$ cat config.mk
export PLATFORM = ihp-sg13g2
export DESIGN_NAME = num_classifier_seq
export DESIGN_NICKNAME = d
export VERILOG_FILES = /design/src/rtl/num_classifier_seq_pkg.sv /design/src/rtl/num_classifier_seq_mod_serial.sv /design/src/rtl/num_classifier_seq.sv
export SDC_FILE = /design/constraint.sdc
export NUM_CORES = 1
export LEC_CHECK = 0
export BUFFER_PORTS_ARGS = -buffer_cell sg13g2_buf_4
export CORE_AREA = 17 17 92 95
export DETAILED_ROUTE_END_ITERATION = 10
export DIE_AREA = 0 0 109 112
export PLACE_DENSITY = 0.91
export SYNTH_ARGS = -nofsm -noshare
export SYNTH_HDL_FRONTEND = slang
export SYNTH_SLANG_ARGS = --single-unit
$ cat constraint.sdc
create_clock -name clk -period 1.65 [get_ports clk]
set_input_delay 0.165 -clock clk [delete_from_list [all_inputs] [get_ports clk]]
set_output_delay 0.165 -clock clk [all_outputs]
set_load 0.01 [all_outputs]
$ cat src/rtl/num_classifier_seq_pkg.sv
// num_classifier_seq_pkg: FSM state encoding and operand width limits for the classifier.
package num_classifier_seq_pkg;
  typedef enum logic [1:0] {IDLE, MODK, TRIAL, DONE} state_t;
  localparam int WIDTH_MIN = 2;
  localparam int WIDTH_MAX = 16;
endpackage

$ cat src/rtl/num_classifier_seq_mod_serial.sv
// mod_serial: restoring bit-serial remainder, one load cycle then WIDTH shift-subtract cycles.
module mod_serial #(
  parameter int WIDTH = 5
) (
  input  logic             clk,
  input  logic             reset,
  input  logic             load,
  input  logic [WIDTH-1:0] dividend,
  input  logic [WIDTH-1:0] divisor,
  output logic [WIDTH-1:0] rem,
  output logic             rdy
);
  localparam int CW = $clog2(WIDTH + 1);
  logic [WIDTH-1:0] r_rem, r_q, r_div;
  logic [CW-1:0]    r_cnt;
  logic             r_rdy;
  logic [WIDTH:0]   w_trial, w_sub;
  logic [WIDTH-1:0] w_rem_n;
  assign w_trial = {r_rem, r_q[WIDTH-1]};
  assign w_sub   = w_trial - {1'b0, r_div};
  assign w_rem_n = (w_trial >= {1'b0, r_div}) ? w_sub[WIDTH-1:0] : w_trial[WIDTH-1:0];
  always_ff @(posedge clk or posedge reset) begin
    if (reset) begin
      r_rem <= '0;
      r_q   <= '0;
      r_div <= '0;
      r_cnt <= '0;
      r_rdy <= 1'b0;
    end else begin
      r_rdy <= 1'b0;
      if (load) begin
        r_rem <= '0;
        r_q   <= dividend;
        r_div <= divisor;
        r_cnt <= CW'(WIDTH);
      end else if (r_cnt != '0) begin
        r_rem <= w_rem_n;
        r_q   <= r_q << 1;
        r_cnt <= r_cnt - 1'b1;
        r_rdy <= (r_cnt == CW'(1));
      end
    end
  end
  assign rem = r_rem;
  assign rdy = r_rdy;
endmodule

$ cat src/rtl/num_classifier_seq.sv
// num_classifier_seq: sequential prime / divisible-by-DIV_K / even classifier using trial division.
module num_classifier_seq
  import num_classifier_seq_pkg::*;
#(
  parameter int WIDTH = 5,
  parameter int DIV_K = 3
) (
  input  logic             clk,
  input  logic             reset,
  input  logic             start,
  input  logic [WIDTH-1:0] n_in,
  output logic             busy,
  output logic             done,
  output logic             prime,
  output logic             div_k,
  output logic             even
);
  if (WIDTH < WIDTH_MIN || WIDTH > WIDTH_MAX) begin : g_bad_width
    $error("num_classifier_seq: WIDTH out of range");
  end
  state_t           r_state, w_state_n;
  logic [WIDTH-1:0] r_n, r_d, w_d_n, w_rem, w_divisor;
  logic             r_go, r_dk, r_prime, r_div_k, r_even;
  logic             w_accept, w_rdy, w_issue, w_decide, w_prime_n, w_dk, w_over;
  logic [WIDTH:0]   w_cand;
  logic [2*WIDTH+1:0] w_ce, w_sq;
  assign w_accept = (r_state == IDLE) && start;
  assign w_dk     = (r_state == MODK) ? (w_rem == '0) : r_dk;
  // next trial divisor: 3 right after the DIV_K op, otherwise d+2; squared wide so it never overflows
  assign w_cand   = (r_state == MODK) ? (WIDTH+1)'(3) : {1'b0, r_d} + (WIDTH+1)'(2);
  assign w_ce     = {{(WIDTH+1){1'b0}}, w_cand};
  assign w_sq     = w_ce * w_ce;
  assign w_over   = w_sq > {{(WIDTH+2){1'b0}}, r_n};
  always_comb begin
    w_state_n = r_state;
    w_issue   = 1'b0;
    w_decide  = 1'b0;
    w_prime_n = 1'b0;
    w_d_n     = r_d;
    case (r_state)
      IDLE:  w_state_n = start ? MODK : IDLE;
      MODK:
        if (w_rdy) begin
          if (r_n < WIDTH'(2) || !r_n[0]) begin
            w_decide  = 1'b1;
            w_prime_n = (r_n == WIDTH'(2));
          end else if (r_n < WIDTH'(4) || w_over) begin
            w_decide  = 1'b1;
            w_prime_n = 1'b1;
          end else begin
            w_issue   = 1'b1;
            w_d_n     = w_cand[WIDTH-1:0];
            w_state_n = TRIAL;
          end
        end
      TRIAL:
        if (w_rdy) begin
          if (w_rem == '0) begin
            w_decide = 1'b1;
          end else if (w_over) begin
            w_decide  = 1'b1;
            w_prime_n = 1'b1;
          end else begin
            w_issue = 1'b1;
            w_d_n   = w_cand[WIDTH-1:0];
          end
        end
      default: w_state_n = IDLE;
    endcase
    if (w_decide) w_state_n = DONE;
  end
  assign w_divisor = w_issue ? w_cand[WIDTH-1:0] : WIDTH'(DIV_K);
  mod_serial #(.WIDTH(WIDTH)) u_mod (
    .clk      (clk),
    .reset    (reset),
    .load     (r_go | w_issue),
    .dividend (r_n),
    .divisor  (w_divisor),
    .rem      (w_rem),
    .rdy      (w_rdy)
  );
  always_ff @(posedge clk or posedge reset) begin
    if (reset) begin
      r_state <= IDLE;
      r_n     <= '0;
      r_d     <= '0;
      r_go    <= 1'b0;
      r_dk    <= 1'b0;
      r_prime <= 1'b0;
      r_div_k <= 1'b0;
      r_even  <= 1'b0;
    end else begin
      r_state <= w_state_n;
      r_go    <= w_accept;
      r_d     <= w_d_n;
      if (w_accept) r_n <= n_in;
      if (r_state == MODK && w_rdy) r_dk <= (w_rem == '0);
      if (w_decide) begin
        r_prime <= w_prime_n;
        r_div_k <= w_dk;
        r_even  <= ~r_n[0];
      end
    end
  end
  assign busy  = (r_state != IDLE);
  assign done  = (r_state == DONE);
  assign prime = r_prime;
  assign div_k = r_div_k;
  assign even  = r_even;
endmodule

======== Yosys cells after proc, flatten, opt, wreduce, memory -nomap -nowiden ========
Cells that the tools add are included.
storage, ports and cells
  register bits ........................... 36
  word-level logic and storage cells ...... 95
cells by class
  equal/unequal tests ..................... 15
  muxes and demuxes ....................... 44
  multiply operators ...................... 1
  order comparisons ....................... 4
  bitwise operators ....................... 2
  add/sub/neg operators ................... 3
  reduce and logical (&&, ||, !) cells .... 13
operators with widths
  kind                                                                          number
  5-bit 2-to-1 mux                                                              12
  1-bit 2-to-1 mux                                                              20
  12-bit by 5-bit > comparator with 1-bit output                                1
  6-bit by 6-bit multiplier with 12-bit output                                  1
  2-bit != test, second input constant                                          5
  5-bit case mux with 2 select lines                                            1
  2-bit 2-to-1 mux                                                              4
  7-bit AND reduction                                                           1
  5-bit by 2-bit adder with 6-bit output, second input constant                 1
  6-bit by 5-bit >= comparator with 1-bit output                                1
  3-bit 2-to-1 mux                                                              2
  6-bit 2-to-1 mux                                                              1
  3-bit != test, second input constant                                          2
  1-bit case mux with 2 select lines                                            3
  2-bit case mux with 3 select lines                                            1
  2-bit nonzero test                                                            3
  5-bit by 2-bit equality test with 1-bit output, second input constant         1
  5-bit zero test                                                               1
  5-bit by 2-bit less-than comparator with 1-bit output, second input constant  1
  5-bit by 3-bit less-than comparator with 1-bit output, second input constant  1
  5-bit subtractor                                                              1
  2-bit equality test, second input constant                                    2
  2-bit by 1-bit != test with 1-bit output, second input constant               2
  4-bit AND reduction                                                           1
  other kinds (11)                                                              13

======== Logic depth before layout (Yosys ltp) ========
  depth in word-level cells ............... 11
  depth in mapped cells ................... 7
  gate-level depth less buffers ........... 6

======== Cells and area by module ========
A second synthesis with hierarchy kept.
second synthesis, totals
  cells, all modules ...................... 246
  area total of the unflattened synthesis .. 3,868.2 µm²
modules (own cells, without submodules)
  module              cells an instance  area an instance (µm²)  times used
  mod_serial          141                2,072.0                 1
  num_classifier_seq  105                1,796.3                 1

======== Worst setup path before layout ========
OpenSTA, ideal clock, no wires.
  kind .................................... register to register
  start ................................... reg u_mod.r_rem[2], in the netlist u_mod.rem[2]
  end ..................................... reg u_mod.r_q[1]
  stages on the path, launching flop included .. 8
  buffers on the path ..................... 1
  arrival ................................. 1.153 ns
  data required time ...................... 1.527 ns
  slack ................................... 0.374 ns
  clock period less this slack ............ 1.276 ns
  setup time .............................. 0.123 ns
  cell sequence ........................... dfrbpq_1 -> or3_1 -> nand3b_1 -> a22oi_1 -> a221oi_1 -> buf_4 -> a21oi_2 -> mux2_2
on the way
  word-level cells in the longest chain between the ends .. 6
  elaborated cells between the ends (all ways) .. 7
ends and longest elaborated chain
  what                                                    RTL line                             source
  start, declared                                         num_classifier_seq_mod_serial.sv:14  logic [WIDTH-1:0] r_rem, r_q, r_div;
  start signal, assigned                                  num_classifier_seq_mod_serial.sv:37  r_rem <= w_rem_n;
  5-bit zero test *                                       num_classifier_seq.sv:58             if (w_rem == '0) begin
  1-bit 2-to-1 mux *                                      num_classifier_seq.sv:58
  1-bit 2-to-1 mux *                                      num_classifier_seq.sv:57             if (w_rdy) begin
  1-bit case mux with 2 select lines *                    num_classifier_seq.sv:40             case (r_state)
  1-bit OR *                                              num_classifier_seq.sv:76             .load (r_go | w_issue),
  5-bit 2-to-1 mux or 2-bit nonzero test (tied branches)  n/a
  end signal, assigned                                    num_classifier_seq_mod_serial.sv:33  r_q <= dividend;
  end signal, assigned                                    num_classifier_seq_mod_serial.sv:38  r_q <= r_q << 1;
  end, declared                                           num_classifier_seq_mod_serial.sv:14
Every way passes the cells marked *; elsewhere a longest branch is shown, timed or not.
A chain may end at the register's enable or synchronous reset.

======== Worst setup path after layout ========
  start ................................... reg r_state[1]
  end ..................................... reg u_mod.r_q[2]
on the way
  word-level cells in the longest chain between the ends .. 11
  elaborated cells between the ends (all ways) .. 16
ends and longest elaborated chain
  what                                                    RTL line                                            source
  start, declared                                         num_classifier_seq.sv:21                            state_t r_state, w_state_n;
  start signal, assigned                                  num_classifier_seq.sv:93                            r_state <= w_state_n;
  2-bit by 1-bit equality test with 1-bit output          num_classifier_seq.sv:30, num_classifier_seq.sv:40
  6-bit 2-to-1 mux                                        num_classifier_seq.sv:30                            assign w_cand = (r_state == MODK) ? (WIDTH+1)'(3) : {1'b0, r_d} + (WIDTH+1)'(2);
  6-bit by 6-bit multiplier with 12-bit output            num_classifier_seq.sv:32                            assign w_sq = w_ce * w_ce;
  12-bit by 5-bit > comparator with 1-bit output          num_classifier_seq.sv:33                            assign w_over = w_sq > {{(WIDTH+2){1'b0}}, r_n};
  1-bit logical OR                                        num_classifier_seq.sv:47                            end else if (r_n < WIDTH'(4) || w_over) begin
  1-bit 2-to-1 mux                                        num_classifier_seq.sv:47
  1-bit 2-to-1 mux                                        num_classifier_seq.sv:44                            if (r_n < WIDTH'(2) || !r_n[0]) begin
  1-bit 2-to-1 mux                                        num_classifier_seq.sv:43                            if (w_rdy) begin
  1-bit case mux with 2 select lines *                    num_classifier_seq.sv:40
  1-bit OR *                                              num_classifier_seq.sv:76
  5-bit 2-to-1 mux or 2-bit nonzero test (tied branches)  n/a
Marked as above.

==> flow_metrics.env <==
export IMPL_status="finished clean"
export IMPL_path_clk_slew_ns=0.04
export IMPL_dpl_cell_area_sq_um=3431
export IMPL_drv_fanout=0
export IMPL_fmax_ghz=0.6675
export IMPL_p_leak_nw=150.3
export IMPL_layout_area_seq_sq_um=1666
export IMPL_fillers=266
export IMPL_fin_ws_ns=0.1520
export IMPL_critPathMaxStageDelay_ns=0.32
export IMPL_cts_root_buf="buf_4"
export IMPL_synth_cells=186
export IMPL_worstSetupPathType="register to register"
export IMPL_avgSynthCellArea_sq_um=17.32
export IMPL_post_route_cell_area_sq_um=3594
export IMPL_track_usage=0.06034
export IMPL_num_vias=1392
export IMPL_grt_antenna_before_repair=0
export IMPL_synthesis_area_sq_um=3222
export IMPL_clock_skew_ns=0.007757
export IMPL_ys_ff_latch=34
export IMPL_ys_warn_count=1
export IMPL_crit_family="compound AO/OA/AOI/OAI gates"
export IMPL_h_tree_depth=3
export IMPL_first_pass_iters=4
export IMPL_ant_nets=0
export IMPL_rsz0062_at_grt="false"
export IMPL_timing_final_crit_share=0.9079
export IMPL_cp_arrival_ns=1.60
export IMPL_viasPerCell=6.327
export IMPL_final_cell_mix="34 x dfrbpq_1, 23 x inv_1, 21 x buf_4"
export IMPL_synth_seq_area_share=0.5169
export IMPL_die_height_microns=112
export IMPL_period_minus_slack_ns=1.498
export IMPL_start_util=0.5729
export IMPL_setup_viol=0
export IMPL_numCtsBuffers=9
export IMPL_slew_headroom=0.8585
export IMPL_crit_path_start_kind="register"
export IMPL_cap_violations=0
export IMPL_holdBufCountCts=0
export IMPL_path_buf_inv=0
export IMPL_clk_latency_ns=0.23
export IMPL_fin_util=0.6390
export IMPL_cp_cell_sequence="nand2b_2 > nand4_1 > o21ai_1 > a221oi_1 > a21oi_2 > mux2_2"
export IMPL_critPathRequiredTime_ns=1.76
export IMPL_layout_commonest_cell="dfrbpq_1"
export IMPL_drv_slew=0
export IMPL_synth_nets=194
export IMPL_worst_hold_path_type="primary input to register"
export IMPL_num_antenna_cells=0
export IMPL_drc_errors=0
export IMPL_powerDensity_nw_per_um2=942.0
export IMPL_gp_congestion=0.4539
export IMPL_p_total_mw=3.386
export IMPL_finalSetupTns_ns=0
export IMPL_cts_buffer_depth=2
export IMPL_hold_viol=0
export IMPL_numClockSinks=34
export IMPL_routed_wl_mm=4.777
export IMPL_nWellTaps=0
export IMPL_cts_tree="done"
export IMPL_grt_pass1_vias=1343
export IMPL_syn2layout_area_growth_pct=11.54
export IMPL_hpwlAfterDp_mm=3.623
export IMPL_portBuffers=12
export IMPL_worst_slew_pin_slew_ns=0.3548
export IMPL_ir_worst_vdd_uv=5584
export IMPL_wl_per_cell_microns=21.71
export IMPL_endpoint_kind="register"
export IMPL_gr_total_overflow=0
export IMPL_multi_input_area_sq_um=1426
export IMPL_critical_path_slowest_cell="a221oi_1"
export IMPL_die_area_sq_um=12210
export IMPL_row_count=20
export IMPL_die_w_microns=109
export IMPL_dp_slack_ns=0.1926
export IMPL_io_pins=13
export IMPL_detail_route_iter0_violations=134
export IMPL_fp_coreArea_sq_um=5625
export IMPL_drive_gt1_frac=0.1455
export IMPL_path_max_fanout=8
export IMPL_grt_pass1_wl_mm=8.028
export IMPL_fin_nets=224
export IMPL_grt_max_degree=9
export IMPL_ys_types=30
==> sequential cells by signal, indices dropped and copies added (netlist names), 2 cells and up <==
name / count
u_mod.r_q: 5
r_state: 2
r_d: 5
r_n: 5
u_mod.r_cnt: 3
u_mod.r_div: 3
u_mod.rem: 5
==> path summary, 6_finish.rpt <==
check	start	to	slack (ns)	cells after the start
max reg2reg	r_state[1]$_DFFE_PP0P_	u_mod.r_q[2]$_DFFE_PP0P_	0.15	6
min	n_in[3]	r_n[3]$_DFFE_PP0P_	0.10	3
min in group asynchronous	reset	r_state[1]$_DFFE_PP0P_	0.27	2
min reg2reg	r_d[4]$_DFFE_PP0P_	r_d[4]$_DFFE_PP0P_	0.28	1
max	r_state[1]$_DFFE_PP0P_	u_mod.r_q[2]$_DFFE_PP0P_	0.15	6
max in group asynchronous	reset	u_mod.rem[3]$_DFFE_PP0P_	1.00	4
==> synthesized netlist by cell type (all sizes together) <==
library cell	count	area share
xor2	1	0.0045
inv	17	0.029
buf	2	0.0073
mux2	17	0.10
nor2	6	0.014
or2	5	0.014
o21ai	18	0.051
nand3	4	0.011
a21oi	6	0.020
dfrbpq	34	0.52
nor4	6	0.020
nor2b	6	0.017
and3	2	0.0079
a21o	3	0.012
nor3	8	0.025
xnor2	2	0.0090
or3	2	0.0079
dlygate4sd1	1	0.0045
nand3b	1	0.0039
and2	5	0.014
nand4	2	0.0068
nand2b	10	0.030
nand2	20	0.045
a22oi	5	0.017
a221oi	3	0.014
==> layout make-up <==
class                      count  share of cell area
sequential                    34              0.4634
multi-input combinational    132              0.3968
timing repair buffer          22             0.06865
clock buffer                   9             0.03635
inverter                      17             0.02574
clock inverter                 6            0.009086
==> where the power goes <==
part	switching [mW]	internal, mW
Sequential	0.213	1.59
Clock	0.199	0.210
Combinational	0.574	0.598
==> worst reg2reg max path, stage by stage (launching register included) <==
cell and delay (ns):
dfrbpq_1 0.21, nand2b_2 0.19, nand4_1 0.10, o21ai_1 0.08, a221oi_1 0.32, a21oi_2 0.27, mux2_2 0.20
==> repair_timing <==
item / 4_1_cts / 5_1_grt
setup endpoints to repair: 0 / 1
endpoints found under the hold margin: 0 / 0
setup buffers: 0 / 0
resized for setup: 0 / 0
==> logic make-up after synthesis <==
group,synth area share
compound gates,0.1131
xor+xnor,0.01351
buf+inv,0.04054
flops,0.5169
mux,0.09967
simple gates,0.2162
==> through the flow <==
stage,std cells,hold slack [ns]
2_1_floorplan,186,0.2536
3_3_place_gp,205,0.2686
3_5_place_dp,205,0.2834
4_1_cts,220,0.09431
5_1_grt,220,0.09448
6_report,220,0.1023
==> routing by layer <==
layer   global-route usage  wire length, microns  vias to the layer above
Metal1                   -                     -                      739
Metal5                   0                     0                        -
Metal4                   0                   219                        0
Metal3             0.08442                  1907                       39
Metal2              0.1706                  2650                      614
No activity file was read; power rests on OpenSTA's default activity.
